===== src/rtl/bcd_xs3_pkg.sv =====
// Shared types and constants for the digit-serial BCD <-> Excess-3 converter.
// Used by xs3_digit_conv and bcd_xs3_serial_conv.
package bcd_xs3_pkg;

  typedef enum logic [1:0] {
    IDLE,
    CONV,
    DONE
  } state_t;

  localparam logic [3:0] XS3_OFFSET   = 4'd3;
  localparam logic [3:0] BCD_MAX      = 4'd9;
  localparam logic [3:0] XS3_MIN      = 4'd3;
  localparam logic [3:0] XS3_MAX      = 4'd12;
  localparam logic [3:0] ILLEGAL_CODE = 4'hF;

  localparam logic MODE_BCD2XS3 = 1'b0;
  localparam logic MODE_XS32BCD = 1'b1;

endpackage


===== src/rtl/xs3_digit_conv.sv =====
// Combinational single-digit BCD <-> Excess-3 converter with illegal-code flag.
// Illegal digits map to ILLEGAL_CODE.
module xs3_digit_conv
  import bcd_xs3_pkg::*;
(
  input  logic [3:0] i_digit,
  input  logic       i_mode,
  output logic [3:0] o_result,
  output logic       o_illegal
);

  always_comb begin
    o_result  = ILLEGAL_CODE;
    o_illegal = 1'b1;
    unique case (i_mode)
      MODE_BCD2XS3: begin
        if (i_digit <= BCD_MAX) begin
          o_result  = i_digit + XS3_OFFSET;
          o_illegal = 1'b0;
        end
      end
      MODE_XS32BCD: begin
        if (i_digit >= XS3_MIN && i_digit <= XS3_MAX) begin
          o_result  = i_digit - XS3_OFFSET;
          o_illegal = 1'b0;
        end
      end
    endcase
  end

endmodule


===== src/rtl/bcd_xs3_serial_conv.sv =====
// Digit-serial N-digit BCD <-> Excess-3 converter, LSD first, valid/ready.
// Optional per-digit error mask port: define BCD_XS3_ERR_MASK_EN.
module bcd_xs3_serial_conv
  import bcd_xs3_pkg::*;
#(
  parameter int NUM_DIGITS = 4,
  parameter int CNT_W      = 3
) (
  input  logic                    clk,
  input  logic                    rst_n,
  input  logic                    in_valid,
  output logic                    in_ready,
  input  logic                    in_mode,
  input  logic [4*NUM_DIGITS-1:0] in_data,
  output logic                    out_valid,
  input  logic                    out_ready,
  output logic [4*NUM_DIGITS-1:0] out_data,
  output logic                    out_err
`ifdef BCD_XS3_ERR_MASK_EN
  ,
  output logic [NUM_DIGITS-1:0]   out_err_mask
`endif
);

  state_t                  r_state;
  state_t                  w_next;
  logic [CNT_W-1:0]        r_cnt;
  logic [4*NUM_DIGITS-1:0] r_data;
  logic [4*NUM_DIGITS-1:0] r_result;
  logic                    r_mode;
  logic [3:0]              w_digit;
  logic [3:0]              w_res;
  logic                    w_ill;
  logic                    w_last;

`ifdef BCD_XS3_ERR_MASK_EN
  logic [NUM_DIGITS-1:0]   r_err_mask;
  assign out_err      = |r_err_mask;
  assign out_err_mask = r_err_mask;
`else
  logic                    r_err;
  assign out_err = r_err;
`endif

  assign out_data = r_result;
  assign w_last   = (r_cnt == CNT_W'(NUM_DIGITS - 1));

  always_comb begin
    w_digit = '0;
    for (int i = 0; i < NUM_DIGITS; i++) begin
      if (r_cnt == CNT_W'(i)) w_digit = r_data[i*4 +: 4];
    end
  end

  xs3_digit_conv u_conv (
    .i_digit   (w_digit),
    .i_mode    (r_mode),
    .o_result  (w_res),
    .o_illegal (w_ill)
  );

  always_ff @(posedge clk or negedge rst_n) begin
    if (!rst_n) r_state <= IDLE;
    else        r_state <= w_next;
  end

  always_comb begin
    w_next    = r_state;
    in_ready  = 1'b0;
    out_valid = 1'b0;
    unique case (r_state)
      IDLE: begin
        in_ready = 1'b1;
        if (in_valid) w_next = CONV;
      end
      CONV: begin
        if (w_last) w_next = DONE;
      end
      DONE: begin
        out_valid = 1'b1;
        if (out_ready) w_next = IDLE;
      end
      default: w_next = IDLE;
    endcase
  end

  always_ff @(posedge clk or negedge rst_n) begin
    if (!rst_n) begin
      r_cnt    <= '0;
      r_data   <= '0;
      r_mode   <= 1'b0;
      r_result <= '0;
`ifdef BCD_XS3_ERR_MASK_EN
      r_err_mask <= '0;
`else
      r_err      <= 1'b0;
`endif
    end else begin
      unique case (r_state)
        IDLE: begin
          if (in_valid) begin
            r_data   <= in_data;
            r_mode   <= in_mode;
            r_result <= '0;
            r_cnt    <= '0;
`ifdef BCD_XS3_ERR_MASK_EN
            r_err_mask <= '0;
`else
            r_err      <= 1'b0;
`endif
          end
        end
        CONV: begin
          for (int i = 0; i < NUM_DIGITS; i++) begin
            if (r_cnt == CNT_W'(i)) begin
              r_result[i*4 +: 4] <= w_res;
`ifdef BCD_XS3_ERR_MASK_EN
              r_err_mask[i]      <= w_ill;
`endif
            end
          end
`ifndef BCD_XS3_ERR_MASK_EN
          if (w_ill) r_err <= 1'b1;
`endif
          r_cnt <= r_cnt + 1'b1;
        end
        default: ;
      endcase
    end
  end

endmodule


===== config.mk =====
export PLATFORM = asap7
export DESIGN_NAME = bcd_xs3_serial_conv
export DESIGN_NICKNAME = d
export VERILOG_FILES = /design/src/rtl/bcd_xs3_pkg.sv /design/src/rtl/xs3_digit_conv.sv /design/src/rtl/bcd_xs3_serial_conv.sv
export SDC_FILE = /design/constraint.sdc
export NUM_CORES = 1
export LEC_CHECK = 0
export BUFFER_PORTS_ARGS = -buffer_cell BUFx3_ASAP7_75t_R
export CORE_MARGIN = 3
export CORE_UTILIZATION = 45
export CORNER = TC
export CTS_CLUSTER_SIZE = 16
export DETAILED_ROUTE_END_ITERATION = 10
export GPL_ROUTABILITY_DRIVEN = 0
export PLACE_DENSITY = 0.67
export SYNTH_ARGS = -nofsm -noshare
export SYNTH_HDL_FRONTEND = slang
export SYNTH_HIERARCHICAL = 1
export SYNTH_MINIMUM_KEEP_SIZE = 0
export SYNTH_SLANG_ARGS = --single-unit

===== constraint.sdc =====
# times in ps, capacitances in fF
create_clock -name clk -period 402 [get_ports clk]
set_input_delay 60.3 -clock clk [delete_from_list [all_inputs] [get_ports clk]]
set_output_delay 60.3 -clock clk [all_outputs]
set_load 0.5 [all_outputs]

===== asap7_excerpts/config.mk =====
# Excerpt of asap7/config.mk
# The design's config.mk overrides what is set with ?=.
export DONT_USE_CELLS          = *x1p*_ASAP7* *xp*_ASAP7*
export DONT_USE_CELLS          += SDF* ICG*
export IO_PLACER_H             ?= M4
export IO_PLACER_V             ?= M5
export PLACE_DENSITY ?= 0.60
export MIN_ROUTING_LAYER       ?= M2
export MIN_CLK_ROUTING_LAYER   ?= M4
export MAX_ROUTING_LAYER       ?= M7

===== asap7_excerpts/tech.lef =====
# Excerpt of asap7/lef/asap7_tech_1x_201209.lef
LAYER M1
  TYPE ROUTING ;
  DIRECTION VERTICAL ;
  PITCH 0.036 ;
  WIDTH 0.018 ;
END M1
LAYER M2
  TYPE ROUTING ;
  DIRECTION HORIZONTAL ;
  WIDTH 0.018 ;
  PITCH 0.045 0.036 ;
END M2
LAYER M3
  TYPE ROUTING ;
  DIRECTION VERTICAL ;
  PITCH 0.036 ;
  WIDTH 0.018 ;
END M3
LAYER M4
  TYPE ROUTING ;
  DIRECTION HORIZONTAL ;
  PITCH 0.048 ;
  WIDTH 0.024 ;
END M4
LAYER M5
  TYPE ROUTING ;
  DIRECTION VERTICAL ;
  PITCH 0.048 ;
  WIDTH 0.024 ;
END M5
LAYER M6
  TYPE ROUTING ;
  DIRECTION HORIZONTAL ;
  PITCH 0.064 ;
  WIDTH 0.032 ;
END M6
LAYER M7
  TYPE ROUTING ;
  DIRECTION VERTICAL ;
  PITCH 0.064 ;
  WIDTH 0.032 ;
  TYPE ROUTING ;
  DIRECTION VERTICAL ;
END M7
# Excerpt of asap7/lef/asap7sc7p5t_28_R_1x_220121a.lef
SITE asap7sc7p5t
  CLASS CORE ;
  SIZE 0.054 BY 0.270 ;
END asap7sc7p5t

===== asap7_excerpts/setRC.tcl =====
# Excerpt of asap7/setRC.tcl
# kohm/um and fF/um, for estimates until the routed wires are extracted.
set_layer_rc -layer M2 -resistance 4.62311E-02 -capacitance 1.84542E-01
set_layer_rc -layer M3 -resistance 3.63251E-02 -capacitance 1.53955E-01
set_layer_rc -layer M4 -resistance 2.03083E-02 -capacitance 1.89434E-01
set_layer_rc -layer M5 -resistance 1.93005E-02 -capacitance 1.71593E-01
set_layer_rc -layer M6 -resistance 1.18619E-02 -capacitance 1.76146E-01
set_layer_rc -layer M7 -resistance 1.25311E-02 -capacitance 1.47030E-01
set_wire_rc -signal -resistance 3.23151E-02 -capacitance 1.73323E-01
set_wire_rc -clock -resistance 5.13971E-02 -capacitance 1.44549E-01

===== asap7_excerpts/cells.lib =====
/* An excerpt, not the whole library; the values are those that the flow read. Cells: for some kinds
   of gate, the type with the most total area after synthesis of run 1. Some cells of the worst
   setup path after synthesis of run 1 are included. Some of that path's arcs have their delay
   table, with only the index points near the path's slews and loads. Where several tables fit an
   arc's edges, the slowest sets its delay; tables that set no delay on this path are left out. The
   other tables are samples, cut to their first index points. All files have the units and
   conditions of the first. Everything else is left out. */
/* asap7/lib/NLDM/asap7sc7p5t_AO_RVT_TT_nldm_211120.lib.gz */
library (asap7sc7p5t_AO_RVT_TT_nldm_211120) {
  delay_model : table_lookup;
  capacitive_load_unit (1,ff);
  leakage_power_unit : "1pW";
  time_unit : "1ps";
  voltage_unit : "1V";
  nom_temperature : 25;
  nom_voltage : 0.7;
  operating_conditions (PVT_0P7V_25C) {
    process : 1;
    temperature : 25;
    voltage : 0.7;
  }
  lu_table_template (delay_template_7x7_x1) {
    variable_1 : input_net_transition;
    variable_2 : total_output_net_capacitance;
  }
  power_lut_template (power_template_7x7_x1) {
    variable_1 : input_transition_time;
    variable_2 : total_output_net_capacitance;
  }
  cell (AO21x1_ASAP7_75t_R) {
    area : 0.08748;
    leakage_power () {
      value : 121.333;
    }
    pin (Y) {
      direction : output;
      function : "(A1 * A2) + (B)";
      max_capacitance : 46.08;
      internal_power () {
        related_pin : "B";
        when : "(!A1 * !A2)";
        rise_power (power_template_7x7_x1) {
          index_1 ("5, 10, 20");
          index_2 ("0.72, 1.44");
          values ( \
            "0.101072, 0.105126", \
            "0.096912, 0.100737", \
            "0.092836, 0.0960597" \
          );
        }
      }
    }
    pin (A1) {
      direction : input;
      capacitance : 0.556025;
      rise_capacitance : 0.556025;
      fall_capacitance : 0.547479;
    }
    pin (A2) {
      direction : input;
      capacitance : 0.57002;
      rise_capacitance : 0.57002;
      fall_capacitance : 0.56961;
    }
    pin (B) {
      direction : input;
      capacitance : 0.570737;
      rise_capacitance : 0.56451;
      fall_capacitance : 0.570737;
    }
  }
  cell (AO32x1_ASAP7_75t_R) {
    area : 0.11664;
    pin (Y) {
      direction : output;
      function : "(A1 * A2 * A3) + (B1 * B2)";
      max_capacitance : 46.08;
      timing () {
        related_pin : "B2";
        timing_sense : positive_unate;
        timing_type : combinational;
        when : "(A1 * A2 * !A3 * B1)";
        cell_rise (delay_template_7x7_x1) {
          index_1 ("5, 10");
          index_2 ("1.44, 2.88, 5.76");
          values ( \
            "26.6416, 33.3191, 45.265", \
            "27.7718, 34.4384, 46.3885" \
          );
        }
      }
    }
    pin (A1) {
      direction : input;
      capacitance : 0.502399;
      rise_capacitance : 0.498511;
      fall_capacitance : 0.502399;
    }
    pin (A2) {
      direction : input;
      capacitance : 0.416872;
      rise_capacitance : 0.416872;
      fall_capacitance : 0.413182;
    }
    pin (A3) {
      direction : input;
      capacitance : 0.465327;
      rise_capacitance : 0.465327;
      fall_capacitance : 0.461051;
    }
    pin (B1) {
      direction : input;
      capacitance : 0.443051;
      rise_capacitance : 0.443051;
      fall_capacitance : 0.443037;
    }
    pin (B2) {
      direction : input;
      capacitance : 0.401133;
      rise_capacitance : 0.401133;
      fall_capacitance : 0.395474;
    }
  }
}
/* asap7/lib/NLDM/asap7sc7p5t_INVBUF_RVT_TT_nldm_220122.lib.gz */
library (asap7sc7p5t_INVBUF_RVT_TT_nldm_211120) {
  lu_table_template (delay_template_7x7_x1) {
    variable_1 : input_net_transition;
    variable_2 : total_output_net_capacitance;
  }
  cell (BUFx6f_ASAP7_75t_R) {
    area : 0.1458;
    pin (Y) {
      direction : output;
      function : "A";
      max_capacitance : 184.32;
      timing () {
        related_pin : "A";
        timing_sense : positive_unate;
        timing_type : combinational;
        cell_rise (delay_template_7x7_x1) {
          index_1 ("10, 20");
          index_2 ("2.88, 5.76");
          values ( \
            "16.4199, 18.8364", \
            "19.7255, 22.1322" \
          );
        }
      }
    }
    pin (A) {
      direction : input;
      capacitance : 1.20287;
      rise_capacitance : 1.20169;
      fall_capacitance : 1.20287;
    }
  }
}
/* asap7/lib/NLDM/asap7sc7p5t_OA_RVT_TT_nldm_211120.lib.gz */
library (asap7sc7p5t_OA_RVT_TT_nldm_211120) {
  lu_table_template (delay_template_7x7_x1) {
    variable_1 : input_net_transition;
    variable_2 : total_output_net_capacitance;
  }
  cell (OAI21x1_ASAP7_75t_R) {
    area : 0.11664;
    pin (Y) {
      direction : output;
      function : "(!A1 * !A2) + (!B)";
      max_capacitance : 46.08;
      timing () {
        related_pin : "B";
        timing_sense : negative_unate;
        timing_type : combinational;
        when : "(!A1 * A2)";
        cell_rise (delay_template_7x7_x1) {
          index_1 ("10, 20");
          index_2 ("0.72, 1.44, 2.88");
          values ( \
            "7.60253, 9.22537, 12.1412", \
            "10.0604, 12.2765, 15.8883" \
          );
        }
      }
    }
    pin (A1) {
      direction : input;
      capacitance : 1.1124;
      rise_capacitance : 1.1124;
      fall_capacitance : 1.09705;
    }
    pin (A2) {
      direction : input;
      capacitance : 0.952497;
      rise_capacitance : 0.952497;
      fall_capacitance : 0.952422;
    }
    pin (B) {
      direction : input;
      capacitance : 1.25069;
      rise_capacitance : 1.24855;
      fall_capacitance : 1.25069;
    }
  }
}
/* asap7/lib/NLDM/asap7sc7p5t_SEQ_RVT_TT_nldm_220123.lib */
library (asap7sc7p5t_SEQ_RVT_TT_nldm_220123) {
  lu_table_template (delay_template_7x7) {
    variable_1 : input_net_transition;
    variable_2 : total_output_net_capacitance;
  }
  power_lut_template (passive_power_template_7x1) {
    variable_1 : input_transition_time;
  }
  cell (DFFASRHQNx1_ASAP7_75t_R) {
    area : 0.37908;
    leakage_power () {
      value : 288.555;
    }
    pin (QN) {
      direction : output;
      function : "IQN";
      max_capacitance : 46.08;
      timing () {
        related_pin : "CLK";
        timing_sense : non_unate;
        timing_type : rising_edge;
        cell_fall (delay_template_7x7) {
          index_1 ("5, 10");
          index_2 ("1.44, 2.88");
          values ( \
            "58.133, 67.2161", \
            "59.8579, 68.9454" \
          );
        }
      }
    }
    pin (CLK) {
      direction : input;
      capacitance : 0.462899;
      rise_capacitance : 0.462899;
      fall_capacitance : 0.461096;
      internal_power () {
        when : "(!D * !RESETN * !SETN * !QN)";
        rise_power (passive_power_template_7x1) {
          index_1 ("5, 10, 20");
          values ( \
            "0.267014, 0.264108, 0.259228" \
          );
        }
      }
    }
    pin (D) {
      direction : input;
      capacitance : 0.561679;
      rise_capacitance : 0.561679;
      fall_capacitance : 0.558755;
    }
    pin (RESETN) {
      direction : input;
      capacitance : 0.73979;
      rise_capacitance : 0.73979;
      fall_capacitance : 0.737324;
    }
    pin (SETN) {
      direction : input;
      capacitance : 1.07945;
      rise_capacitance : 1.07724;
      fall_capacitance : 1.07945;
    }
    ff (IQN,IQNN) {
      clear : "!SETN";
      clocked_on : "CLK";
      next_state : "!D";
      preset : "!RESETN";
    }
  }
}
/* asap7/lib/NLDM/asap7sc7p5t_SIMPLE_RVT_TT_nldm_211120.lib.gz */
library (asap7sc7p5t_SIMPLE_RVT_TT_nldm_211120) {
  lu_table_template (delay_template_7x7_x1) {
    variable_1 : input_net_transition;
    variable_2 : total_output_net_capacitance;
  }
  cell (AND2x2_ASAP7_75t_R) {
    area : 0.08748;
    pin (Y) {
      direction : output;
      function : "(A * B)";
      max_capacitance : 92.16;
      timing () {
        related_pin : "A";
        timing_sense : positive_unate;
        timing_type : combinational;
        cell_fall (delay_template_7x7_x1) {
          index_1 ("10, 20, 40, 80");
          index_2 ("1.44, 2.88");
          values ( \
            "21.725, 24.9537", \
            "25.4196, 28.5315", \
            "32.0602, 35.2617", \
            "42.0096, 45.4473" \
          );
        }
      }
    }
    pin (A) {
      direction : input;
      capacitance : 0.483326;
      rise_capacitance : 0.483326;
      fall_capacitance : 0.470103;
    }
    pin (B) {
      direction : input;
      capacitance : 0.526322;
      rise_capacitance : 0.526025;
      fall_capacitance : 0.526322;
    }
  }
  cell (NOR2x1_ASAP7_75t_R) {
    area : 0.08748;
    leakage_power () {
      value : 82.0628;
    }
    pin (Y) {
      direction : output;
      function : "(!A * !B)";
      max_capacitance : 46.08;
    }
    pin (A) {
      direction : input;
      capacitance : 1.00136;
      rise_capacitance : 0.963743;
      fall_capacitance : 1.00136;
    }
    pin (B) {
      direction : input;
      capacitance : 1.01718;
      rise_capacitance : 1.01718;
      fall_capacitance : 1.01471;
    }
  }
  cell (OR3x1_ASAP7_75t_R) {
    area : 0.08748;
    pin (Y) {
      direction : output;
      function : "(A) + (B) + (C)";
      max_capacitance : 46.08;
      timing () {
        related_pin : "B";
        timing_sense : positive_unate;
        timing_type : combinational;
        cell_rise (delay_template_7x7_x1) {
          index_1 ("5, 10, 20");
          index_2 ("0.72, 1.44");
          values ( \
            "13.835, 16.9088", \
            "15.564, 18.6326", \
            "18.5964, 21.6863" \
          );
        }
      }
    }
    pin (A) {
      direction : input;
      capacitance : 0.591509;
      rise_capacitance : 0.591509;
      fall_capacitance : 0.589412;
    }
    pin (B) {
      direction : input;
      capacitance : 0.553062;
      rise_capacitance : 0.541743;
      fall_capacitance : 0.553062;
    }
    pin (C) {
      direction : input;
      capacitance : 0.553348;
      rise_capacitance : 0.540973;
      fall_capacitance : 0.553348;
    }
  }
}

Word-level counts from Yosys, hierarchy flattened. Cells that the tools add are included.

Output and inout port bits: 19. Flip-flop bits (word level): 39. Word-level logic and storage cells: 67. Input bits: 21.

Mux-type cells: 27. Bitwise logic cells: 1. Eq/ne operators: 12. Add/subtract/negate cells: 3. Magnitude comparators: 3. Reductions and logical operators: 12.

Operator list (count): 4-bit 2-to-1 mux (10); 16-bit case mux with 2 select lines (1); 3-bit AND reduction (6); 16-bit 2-to-1 mux (1); 2-bit inequality test, second input constant (6); 4-bit less-or-equal comparator, second input constant (2); 4-bit case mux with 2 select lines (1); 3-bit by 2-bit equality test with 1-bit output, second input constant (2); 1-bit 2-to-1 mux (6); 2-bit 2-to-1 mux (3); 2-bit case mux with 3 select lines (1); 3-bit case mux with 2 select lines (1); 4-bit by 2-bit adder with 4-bit output, second input constant (1); 4-bit by 2-bit >= comparator with 1-bit output, second input constant (1); 1-bit case mux with 2 select lines (2); 2-bit AND reduction (2); 4-bit by 2-bit subtractor with 4-bit output, second input constant (1); 3-bit by 1-bit adder with 3-bit output, second input constant (1); 3-bit by 1-bit equality test with 1-bit output, second input constant (1); 3-bit logical NOT (1); 3-bit 2-to-1 mux (1); 2-bit by 1-bit equality test with 1-bit output, second input constant (1); 2-bit equality test, second input constant (1); 2-bit logical NOT (1); other kinds (4) (4).

Depth between registers and ports, before layout. Gate-level depths: netlist of run 1.

Word-level depth: 11. Mapped depth: 11. Depth with buffers taken out: 9.

By module. The synthesis of run 1 kept the hierarchy.

Modules (own cells, without submodules): bcd_xs3_serial_conv (area an instance 29.422 um2, sequential area each 14.784 um2, instances 1, cells an instance 203); xs3_digit_conv (area an instance 4.039 um2, sequential area each 0.000 um2, instances 1, cells an instance 35).

Least setup slack after synthesis of run 1. Ideal clock, no wire load.

Path kind: register to register. Start: register r_cnt[1]. End: register r_result[10], in the netlist out_data[10]. Required time: 380.7 ps. Slack: 51.9 ps. Buffers on the path: 2. Stages on the path, launching flop included: 12. Data arrival time: 328.8 ps. Clock period less this slack: 350.1 ps. Setup time: 21.3 ps. Cell sequence: DFFASRHQNx1 -> BUFx2 -> AND2x2 -> AO21x1 -> OR3x1 -> OAI21x1 -> BUFx6f -> AND3x1 -> OR3x1 -> AO32x1 -> AND3x1 -> AO221x1.

Cells in the longest elaborated chain, start to end: 11. Elaborated cells on any way between the ends: 21. Those cells by class: 2 x add/sub; 3 x order compare; 4 x eq/ne; 9 x mux; 3 x reduce/logical.

RTL lines: start: declaration (line bcd_xs3_serial_conv.sv:27) `logic [CNT_W-1:0] r_cnt;`; start signal: assignment (line bcd_xs3_serial_conv.sv:125) `r_cnt <= r_cnt + 1'b1;`; 3-bit logical NOT (line bcd_xs3_serial_conv.sv:51) `if (r_cnt == CNT_W'(i)) w_digit = r_data[i*4 +: 4];`; 4-bit 2-to-1 mux (3 in a row) (line bcd_xs3_serial_conv.sv:51); 4-bit 2-to-1 mux (*) (line bcd_xs3_serial_conv.sv:51); via w_digit[0] (line bcd_xs3_serial_conv.sv:31) `logic [3:0] w_digit;`; 4-bit by 2-bit >= comparator with 1-bit output or 4-bit less-or-equal comparator (tied branches) (line xs3_digit_conv.sv:23) `if (i_digit >= XS3_MIN && i_digit <= XS3_MAX) begin`; 1-bit logical AND (line xs3_digit_conv.sv:23); 4-bit 2-to-1 mux (line xs3_digit_conv.sv:23); 4-bit case mux with 2 select lines (*) (line xs3_digit_conv.sv:15) `unique case (i_mode)`; via w_res[2] (line bcd_xs3_serial_conv.sv:32) `logic [3:0] w_res;`; 4-bit 2-to-1 mux (*) (line bcd_xs3_serial_conv.sv:115) `if (r_cnt == CNT_W'(i)) begin`; 16-bit case mux with 2 select lines (*) (line bcd_xs3_serial_conv.sv:99) `unique case (r_state)`; end signal: indexed assignment (line bcd_xs3_serial_conv.sv:116) `r_result[i*4 +: 4] <= w_res;`; end: declaration (line bcd_xs3_serial_conv.sv:29) `logic [4*NUM_DIGITS-1:0] r_result;`.

The timed path passes the listed nets; every way through them passes the cells marked *. The select of a mux whose other input is x is not followed. A chain may end at the register's enable or synchronous reset.

Worst setup path after layout of run 1.
Start: register r_cnt[1]. End: register r_err, in the netlist out_err.

Cells in the longest elaborated chain, start to end: 11. Elaborated cells on any way between the ends: 17. Those cells by class: 3 x order compare; 4 x eq/ne; 7 x mux; 3 x reduce/logical.

RTL lines: 3-bit logical NOT (line bcd_xs3_serial_conv.sv:51); 4-bit 2-to-1 mux (3 in a row) (line bcd_xs3_serial_conv.sv:51); 4-bit 2-to-1 mux (*) (line bcd_xs3_serial_conv.sv:51); via w_digit[2] (line bcd_xs3_serial_conv.sv:31); 4-bit by 2-bit >= comparator with 1-bit output or 4-bit less-or-equal comparator (tied branches) (line xs3_digit_conv.sv:23); 1-bit logical AND (line xs3_digit_conv.sv:23); 1-bit 2-to-1 mux (line xs3_digit_conv.sv:23); 1-bit case mux with 2 select lines (*) (line xs3_digit_conv.sv:15); via w_ill (line bcd_xs3_serial_conv.sv:33) `logic w_ill;`; 2-bit by 1-bit inequality test with 1-bit output (no line) (*); 3-bit AND reduction (no line) (*); end signal: assignment (line bcd_xs3_serial_conv.sv:96) `r_err <= 1'b0;`; end signal: assignment (line bcd_xs3_serial_conv.sv:109) `r_err <= 1'b0;`; end signal: assignment (line bcd_xs3_serial_conv.sv:123) `if (w_ill) r_err <= 1'b1;`; end: declaration (line bcd_xs3_serial_conv.sv:41) `logic r_err;`.

The timed path passes the listed nets; every way through them passes the cells marked *.

Cells and area after synthesis of run 1, for the excerpt's cell types.
Instances and area: DFFASRHQNx1 (count 39, total area 14.784 um2); AO21x1 (count 31, total area 2.712 um2); NOR2x1 (count 29, total area 2.537 um2); AND2x2 (count 12, total area 1.050 um2); BUFx6f (count 7, total area 1.021 um2); OR3x1 (count 9, total area 0.787 um2); AO32x1 (count 2, total area 0.233 um2); OAI21x1 (count 2, total area 0.233 um2); types not in the excerpt (27) (count 107, total area 10.104 um2); all cells (count 238, total area 33.461 um2).

Cell delays on the worst setup path before layout of run 1. Ideal clock, no wire load.

Path kind: register to register. Launch clock arrival: 0.0 ps.

Arc by arc: DFFASRHQNx1 (timing arc CLK->QN, edges rise->fall, input slew 0.0 ps, fanout 3, load 2.17 fF, cell delay 61.0 ps, output arrival 61.0 ps); BUFx2 (timing arc A->Y, edges fall->fall, input slew 33.0 ps, fanout 10, load 5.50 fF, cell delay 35.9 ps, output arrival 96.9 ps); AND2x2 (timing arc A->Y, edges fall->fall, input slew 23.2 ps, fanout 1, load 0.57 fF, cell delay 24.6 ps, output arrival 121.5 ps); AO21x1 (timing arc B->Y, edges fall->fall, input slew 7.5 ps, fanout 1, load 0.55 fF, cell delay 20.7 ps, output arrival 142.2 ps); OR3x1 (timing arc C->Y, edges fall->fall, input slew 9.2 ps, fanout 1, load 1.25 fF, cell delay 31.5 ps, output arrival 173.8 ps); OAI21x1 (timing arc B->Y, edges fall->rise, input slew 15.7 ps, fanout 1, load 1.20 fF, cell delay 10.3 ps, output arrival 184.1 ps); BUFx6f (timing arc A->Y, edges rise->rise, input slew 19.1 ps, fanout 7, load 5.36 fF, cell delay 21.5 ps, output arrival 205.6 ps); AND3x1 (timing arc C->Y, edges rise->rise, input slew 12.3 ps, fanout 2, load 1.16 fF, cell delay 27.0 ps, output arrival 232.6 ps); OR3x1 (timing arc B->Y, edges rise->rise, input slew 16.9 ps, fanout 1, load 0.40 fF, cell delay 16.3 ps, output arrival 248.9 ps); AO32x1 (timing arc B2->Y, edges rise->rise, input slew 7.4 ps, fanout 3, load 1.55 fF, cell delay 27.7 ps, output arrival 276.6 ps); AND3x1 (timing arc C->Y, edges rise->rise, input slew 20.7 ps, fanout 2, load 0.89 fF, cell delay 27.0 ps, output arrival 303.6 ps); AO221x1 (timing arc B1->Y, edges rise->rise, input slew 14.7 ps, fanout 1, load 0.56 fF, cell delay 25.2 ps, output arrival 328.8 ps).

Data arrival time: 328.8 ps. Required time: 380.7 ps. Slack: 51.9 ps.

==> results of run 1 <==
## synthesized netlist by cell type, drive strengths merged (3+ instances only)
master and count:
INV 33, OA21 5, AOI21 3, AND2 12
AO21 31, NAND2 6, OR3 9, DFFASRHQN 39
OA211 4, BUF 17, AND3 18, AO221 13
NOR2 29
## registers in the layout, summed over array words and instances (netlist names)
signal	cells
out_data	16
r_data	16
r_cnt	3
r_state	2
out_err	1
r_mode	1
## metal layers
metal | vias up | track usage | share of wire
M4 | 20 | 0.0229 | 0.11
M5 | 0 | 0.0122 | 0.042
M7 | - | 0 | 0
M1 | 904 | - | -
M3 | 93 | 0.0704 | 0.45
M6 | 0 | 0 | 0
M2 | 1270 | 0.0797 | 0.39
## final cells by class
type / count / area (um^2) / share of cell area
multi-input cells: 148 / 15.3 / 0.387
flip-flops and latches: 39 / 14.8 / 0.375
repair buffers: 41 / 3.59 / 0.0910
well taps: 62 / 1.81 / 0.0459
tie cells: 39 / 1.71 / 0.0433
inverters: 33 / 1.52 / 0.0385
clock buffers: 7 / 0.744 / 0.0189
## how the worst max path moves through the flow
stage | end | startpoint | slack [ps]
3_3_place_gp | out_err | r_cnt[1] | 32
4_1_cts | out_err | r_cnt[1] | 17
6_report | out_err | r_cnt[1] | 17
3_5_place_dp | out_err | r_cnt[1] | 27
2_1_floorplan | out_data[10] | r_cnt[1] | 52
5_1_grt | out_err | r_cnt[1] | 3
## placed cells by master, fill, tap and decap left out, types with 5 or more instances in the layout
master,count
AND2x2,12
AND3x1,17
AO21x1,31
AO221x1,9
BUFx2,5
BUFx3,41
DFFASRHQNx1,39
INVx1,31
NAND2x1,5
NOR2x1,29
OA21x2,5
OR3x1,9
TIEHIx1,39
## cells by family after synthesis
logic type	after synthesis	share of synthesized area
AO/OA/AOI/OAI	68	0.239
XOR/XNOR	1	0.00479
buffers and inverters	50	0.101
flip-flops	39	0.442
other	1	0.00131
AND/OR/NAND/NOR	79	0.213
## worst max-delay path, stage by stage, from the launching register on
cell	delay, ps
DFFASRHQNx1	86
BUFx3	35
OR2x2	24
OA211x2	35
AOI211x1	39
INVx1	37
OA211x2	50
AOI211x1	16
AO21x1	23
OA21x2	21
## power by group
| part | leakage (nW) | internal, mW | total [mW] | switching (mW) |
|---|---|---|---|---|
| clock | 0.887 | 0.0314 | 0.0672 | 0.0359 |
| sequential | 6.44 | 0.181 | 0.225 | 0.0437 |
| combinational | 17.7 | 0.223 | 0.448 | 0.225 |
| total | 25.0 | 0.436 | 0.741 | 0.305 |
## metrics by stage
stage	setup slack, ps	hold WS, ps	power, mW
after floorplan	51.9	39.1	0.637
after global placement	32.1	70.3	0.676
after detailed placement	27.1	72.0	0.679
after CTS	17.3	14.9	0.746
after global routing	3.02	11.7	0.776
final	16.9	12.7	0.741
==> flow_summary.yaml, run 1 <==
run_status:
  status: "completed"
placed_design:
  port_buffers: 39
  placed_cell_area_um2: 38.7
  placed_cells: 362
  dp_hpwl_um: 514
clocking:
  path_clk_slew_ps: 36
  cts.sink_count: 39
  cts_max_level: 2
  post_cts_resized: 0
  cts_buffers: 5
  cts_hold_buffers: 0
  root_buffer: "BUFx2"
  cts_tree: "built"
  clk_latency_ps: 54
  postCtsSetupRepairBufs: 0
  ctsLongestPathBuffers: 2
power_and_ir_drop:
  p_per_area_mw_per_mm2: 18800
  ir_drop_uv: 3800
  total_leakage_power_nw: 25.0
worst_setup_path:
  arrival_ps: 422
  required_ps: 438
  reg2reg_from: "r_cnt[1]"
  reg2regPathDepth: 9
  reg2reg_to: "out_err"
  crit_path_end_kind: "flip-flop"
  worstSetupPathType: "flip-flop to flip-flop"
  crit_path_max_fanout: 7
  startpoint_type: "flip-flop"
  regToRegSetupSlack_ps: 17
floorplan:
  rows: 31
  die_area_um2: 214
  coreArea_um2: 71.9
  dieWidth_um: 14.6
  ios: 40
  initial_core_util: 0.466
  fp.dieH_um: 14.6
synthesis:
  synth_top_cell_by_area: "DFFASRHQNx1"
  synth.area.top_cells: "DFFASRHQNx1 44%, AO21x1 8.1%, NOR2x1 7.6%"
  syn_area_um2: 33.5
  syn_inst: 238
  synth.avg_cell_area_um2: 0.141
  synth_ff_type: "DFFASRHQNx1"
  synth.top_cell.area_share: 0.442
  synth_seq_area_share: 0.442
  yosysWarnings: 33
  synth-seq-cells: 39
  async_flop_share: 1.00
  yosysUniqueCellTypes: 35
route:
  vias: 2287
  post_drt_wl_per_cell_um: 1.76
  drt_iter0_markers: 61
  drt-m2-wl_um: 253
  wirelength_um: 648
  ant_nets: 0
  route.detailed.drc: 0
  wl_m3_um: 293
  first_pass_iters: 2
  vias_per_cell: 6.20
  m4RoutedLength_um: 74
final_layout:
  drive_gt1_frac: 0.274
  antenna_cells: 0
  fillers: 417
  area_delta_synth_final_pct: 17.8
  utilization: 0.548
  nNetsFinal: 328
  layoutNonFillerInstCount: 369
  stdcell_area_um2: 39.4
sta:
  fin_crit_ps: 385
  rsz0062_at_grt: "false"
  fmax_mhz: 2600
  skew_ps: 5.55
  relSlewSlack: 0.415
  setup_viol: 0
  period_share: 0.958
  setup_tns_ps: 0
  hold_violations: 0
  worstMarginPinSlew_ps: 187
  slew_violations: 0
global_route:
  grt_pass1_vias: 2184
  grt_max_degree: 40
  grt.total_usage: 0.0378
  overflow: 0
  grt_first_pass_wirelength_mm: 1.06
job:
  maxCapViolations: 0
worst_hold_path:
  hp-class: "primary input to async pin"
No activity file was read; power rests on OpenSTA's default activity.
==> inputs of run 2 (changes only) <==
==> constraint.sdc (replaced) <==
# times in ps, capacitances in fF
create_clock -name clk -period 402 [get_ports clk]
set_input_delay 120.6 -clock clk [delete_from_list [all_inputs] [get_ports clk]]
set_output_delay 120.6 -clock clk [all_outputs]
set_load 0.5 [all_outputs]
==> run 2 against run 1 <==
Hold slack better by 58 ps. Critical path depth unchanged. Via count down 0.57%. Die area unchanged. Utilization down 0.10 points. Sequential share of layout area up 0.070 points. Final area down 0.18%. Clock power down 27%. Clock-buffer cell count down 1. Global-route usage down 0.11 points. Routed wire length down 1.5%. Total power down 2.4%. Largest cell class unchanged. Highest routed layer unchanged.
==> flow_summary.yaml, run 2 (synthesis results as in run 1) <==
run_status:
  status: "completed"
floorplan:
  ios: 40
  coreArea_um2: 71.9
  initial_core_util: 0.466
  dieWidth_um: 14.6
  die_area_um2: 214
  fp.dieH_um: 14.6
  rows: 31
clocking:
  clk_latency_ps: 52
  ctsLongestPathBuffers: 2
  post_cts_resized: 0
  postCtsSetupRepairBufs: 0
  cts_hold_buffers: 0
  cts.sink_count: 39
  cts_buffers: 5
  cts_tree: "built"
  cts_max_level: 2
  path_clk_slew_ps: 31
  root_buffer: "BUFx2"
sta:
  period_share: 0.939
  skew_ps: 4.76
  relSlewSlack: 0.643
  worstMarginPinSlew_ps: 114
  setup_viol: 0
  rsz0062_at_grt: "false"
  slew_violations: 0
  fin_crit_ps: 378
  setup_tns_ps: 0
  hold_violations: 0
  fmax_mhz: 2650
placed_design:
  dp_hpwl_um: 519
  port_buffers: 39
worst_setup_path:
  crit_path_max_fanout: 7
  worstSetupPathType: "flip-flop to flip-flop"
  regToRegSetupSlack_ps: 24
  required_ps: 438
  crit_path_end_kind: "flip-flop"
  arrival_ps: 413
  startpoint_type: "flip-flop"
global_route:
  grt_max_degree: 40
  grt.total_usage: 0.0367
  overflow: 0
  grt_first_pass_wirelength_mm: 1.02
  grt_pass1_vias: 2140
route:
  vias: 2274
  vias_per_cell: 6.15
  ant_nets: 0
  route.detailed.drc: 0
  post_drt_wl_per_cell_um: 1.72
  first_pass_iters: 3
  wirelength_um: 638
  drt_iter0_markers: 81
final_layout:
  register_area_um2: 14.8
  fillers: 399
  multi_input_area_um2: 15.3
  antenna_cells: 0
  utilization: 0.547
  nNetsFinal: 330
  drive_gt1_frac: 0.276
  area_delta_synth_final_pct: 17.6
  final_common_cell: "BUFx3"
  most-common-layout-cells: "42 x BUFx3, 39 x DFFASRHQNx1, 39 x TIEHIx1"
job:
  maxCapViolations: 0
power_and_ir_drop:
  total_leakage_power_nw: 25.0
  ir_drop_uv: 3650
  p_per_area_mw_per_mm2: 18400
worst_hold_path:
  hp-class: "flip-flop to flip-flop"
[run 2: area by class of cell]
| type | count | area share |
|---|---|---|
| tap | 62 | 0.0460 |
| timing repair buffer | 43 | 0.0971 |
| sequential | 39 | 0.376 |
| tie | 39 | 0.0434 |
| multi-input combinational | 148 | 0.388 |
| inverter | 33 | 0.0385 |
| clock buffer | 6 | 0.0111 |
[run 2: critical path: stages, from the launching register on]
cell and delay, ps:
DFFASRHQNx1 85, BUFx3 35, OR2x2 24, OA211x2 35, AOI211x1 37, INVx1 37
OA211x2 51, AOI211x1 15, AO21x1 22, OA21x2 21
[run 2: routing by layer]
metal	GRT usage	wire, um	vias to the layer above
M7	0	0	-
M6	0	0	0
M5	0.0127	26	0
M4	0.0225	76	17
M3	0.0688	281	114
M2	0.0756	254	1236
M1	-	-	907
[run 2: report_power, final]
part / total, mW / internal (mW) / switching (mW)
registers: 0.224 / 0.182 / 0.0427
clock network: 0.0491 / 0.0152 / 0.0339
logic: 0.450 / 0.225 / 0.224
[run 2: worst paths after layout]
| check | start | end | depth (start not counted) |
|---|---|---|---|
| max | r_cnt[1] | out_err | 9 |
| min | r_cnt[1] | r_cnt[1] | 1 |
| max in group asynchronous | rst_n | r_data[6] | 1 |
| max reg2reg | r_cnt[1] | out_err | 9 |
| min in group asynchronous | rst_n | out_data[9] | 1 |
| min reg2reg | r_cnt[1] | r_cnt[1] | 1 |
[run 2: through the flow]
stage	instances	setup WS (ps)	area (um^2)	hold WS, ps	total power [mW]
2_1_floorplan	276	51.9	35.1	71.1	0.637
3_3_place_gp	364	32.1	38.9	70.0	0.679
3_5_place_dp	364	28.6	38.9	72.4	0.683
4_1_cts	370	22.5	39.3	71.4	0.730
5_1_grt	370	4.14	39.3	75.2	0.758
6_report	370	24.4	39.3	70.8	0.723
==> inputs of run 3 (changes only) <==
- SYNTH_HIERARCHICAL: 1 -> not set
- SYNTH_MINIMUM_KEEP_SIZE: 0 -> not set
==> run 3 against run 2 <==
Final area is 5.7% higher. Non-clock buffer count unchanged. Register-to-register slack improved by 38 ps. Combinational power grew 10%. Fmax grew 9.7%. Utilization increased by 1.7 points.
==> flow_summary.yaml, run 3 <==
route:
  drt-m2-wl_um: 283
  wirelength_um: 714
  wl_m3_um: 331
  first_pass_iters: 4
  vias_per_cell: 6.30
  drt_iter0_markers: 109
  ant_nets: 0
  m4RoutedLength_um: 71
  vias: 2368
  route.detailed.drc: 0
  post_drt_wl_per_cell_um: 1.90
clocking:
  clk_latency_ps: 54
  root_buffer: "BUFx2"
  cts_max_level: 2
  post_cts_resized: 0
  path_clk_slew_ps: 36
  cts_tree: "built"
  cts_hold_buffers: 0
  cts_buffers: 5
  ctsLongestPathBuffers: 2
  postCtsSetupRepairBufs: 0
  cts.sink_count: 39
final_layout:
  final_common_cell: "BUFx3"
  layoutNonFillerInstCount: 376
  nNetsFinal: 334
  area_delta_synth_final_pct: 18.4
  drive_gt1_frac: 0.366
  most-common-layout-cells: "42 x BUFx3, 39 x DFFASRHQNx1, 39 x TIEHIx1"
  antenna_cells: 0
  utilization: 0.564
  stdcell_area_um2: 41.6
worst_setup_path:
  arrival_ps: 224
  critical_path.slowest_cell: "DFFASRHQNx1"
  worstSetupPathType: "flip-flop to primary output"
  crit_path_end_kind: "primary output"
  startpoint_type: "flip-flop"
  worst-path-buf-inv: 2
  crit_path_max_fanout: 10
  crit_family: "flip-flops"
  required_ps: 281
  critPathMaxStageDelay_ps: 94
  path_cells: "INVx1 -> AND2x2 -> BUFx3"
sta:
  layout_setup_ws_ps: 57.8
  worstMarginPinSlew_ps: 128
  slew_violations: 0
  relSlewSlack: 0.601
  hold_violations: 0
  skew_ps: 5.26
  setup_viol: 0
  fmax_mhz: 2900
  setup_tns_ps: 0
  timing.hold.ws_ps: 55.5
  fin_crit_ps: 344
  rsz0062_at_grt: "false"
  period_share: 0.856
placed_design:
  dp_hpwl_um: 567
  placed_cell_area_um2: 40.8
  placed_cells: 368
  port_buffers: 39
  pre_cts_ws_ps: 58.0
run_status:
  status: "completed"
floorplan:
  die_area_um2: 220
  initial_core_util: 0.477
  rows: 31
  dieWidth_um: 14.8
  coreArea_um2: 73.7
  fp.dieH_um: 14.8
  ios: 40
synthesis:
  synth_top_cell_by_area: "DFFASRHQNx1"
  synth_xor_area_frac: 0
  synth_fa_ha_area_frac: 0
  synth_common_cells: "39 x DFFASRHQNx1, 28 x INVx1, 21 x AND2x2, 21 x AO21x1, 18 x NOR2x1"
  synthSimpleGateAreaFrac: 0.193
  syn_area_um2: 35.1
  synth.top_cell.area_share: 0.421
  post-synth-top-count-cell: "DFFASRHQNx1"
  yosysWarnings: 1
  synth_compound_area_frac: 0.299
  synth.avg_cell_area_um2: 0.147
  synth_seq_area_share: 0.421
  yosysUniqueCellTypes: 40
  synth.area.top_cells: "DFFASRHQNx1 42%, AND2x2 5.2%, AO21x1 5.2%"
  syn_inst: 239
  async_flop_share: 1.00
  synth_comb_area_leader: "compound AO/OA/AOI/OAI gates"
  synth_ff_type: "DFFASRHQNx1"
  synth-seq-cells: 39
global_route:
  overflow: 0
  grt_max_degree: 40
  grt_pass1_vias: 2202
  grt.total_usage: 0.0390
  grt_first_pass_wirelength_mm: 1.13
power_and_ir_drop:
  ir_drop_uv: 4230
  p_per_area_mw_per_mm2: 19200
  total_power_mw: 0.796
  total_leakage_power_nw: 27.1
job:
  maxCapViolations: 0
worst_hold_path:
  hp-class: "flip-flop to flip-flop"
[run 3: cell count changes after synthesis, sizes merged, moves of 5 or more]
cell,previous run,this run
AND3,18,4
AO221,13,1
NOR2,29,18
AND2,12,21
OAI21,2,9
AO21,31,25
OAI22,1,6
[run 3: worst paths after layout]
kind	from	endpoint	slack [ps]	cells after the start
min in group asynchronous	rst_n	r_state[0]	73	1
setup reg to reg	r_cnt[0]	out_data[14]	63	7
max in group asynchronous	rst_n	r_data[5]	290	1
hold reg to reg	out_data[8]	out_data[8]	55	1
hold / removal	out_data[8]	out_data[8]	55	1
setup / recovery	r_state[1]	out_valid	58	3
[run 3: per-layer routing]
metal,GRT usage,share of wire,up-vias
M1,-,-,935
M4,0.0206,0.099,26
M5,0.0119,0.038,0
M2,0.0823,0.40,1300
M3,0.0750,0.46,107
M6,0,0,0
M7,0,0,-
[run 3: area by class of cell]
class	instances	area, um^2
tap	62	1.81
clock inverter	1	0.0729
fill	407	32.1
sequential	39	14.8
clock buffer	7	0.744
inverter	30	1.36
multi-input combinational	155	17.3
tie	39	1.71
timing repair buffer	43	3.82
[run 3: logic make-up (layout without fill, tap and decap cells)]
kind of cell           after synthesis  after routing
AO/OA/AOI/OAI                       82             82
AND/OR/NAND/NOR                     73             73
buffers and inverters               44             81
flip-flops                          39             39
other                                1             39
[run 3: power breakdown]
group	switching, mW	leakage (nW)	internal, mW
clock	0.0380	0.964	0.0324
combinational	0.255	19.7	0.241
sequential	0.0478	6.47	0.182
total	0.341	27.1	0.455
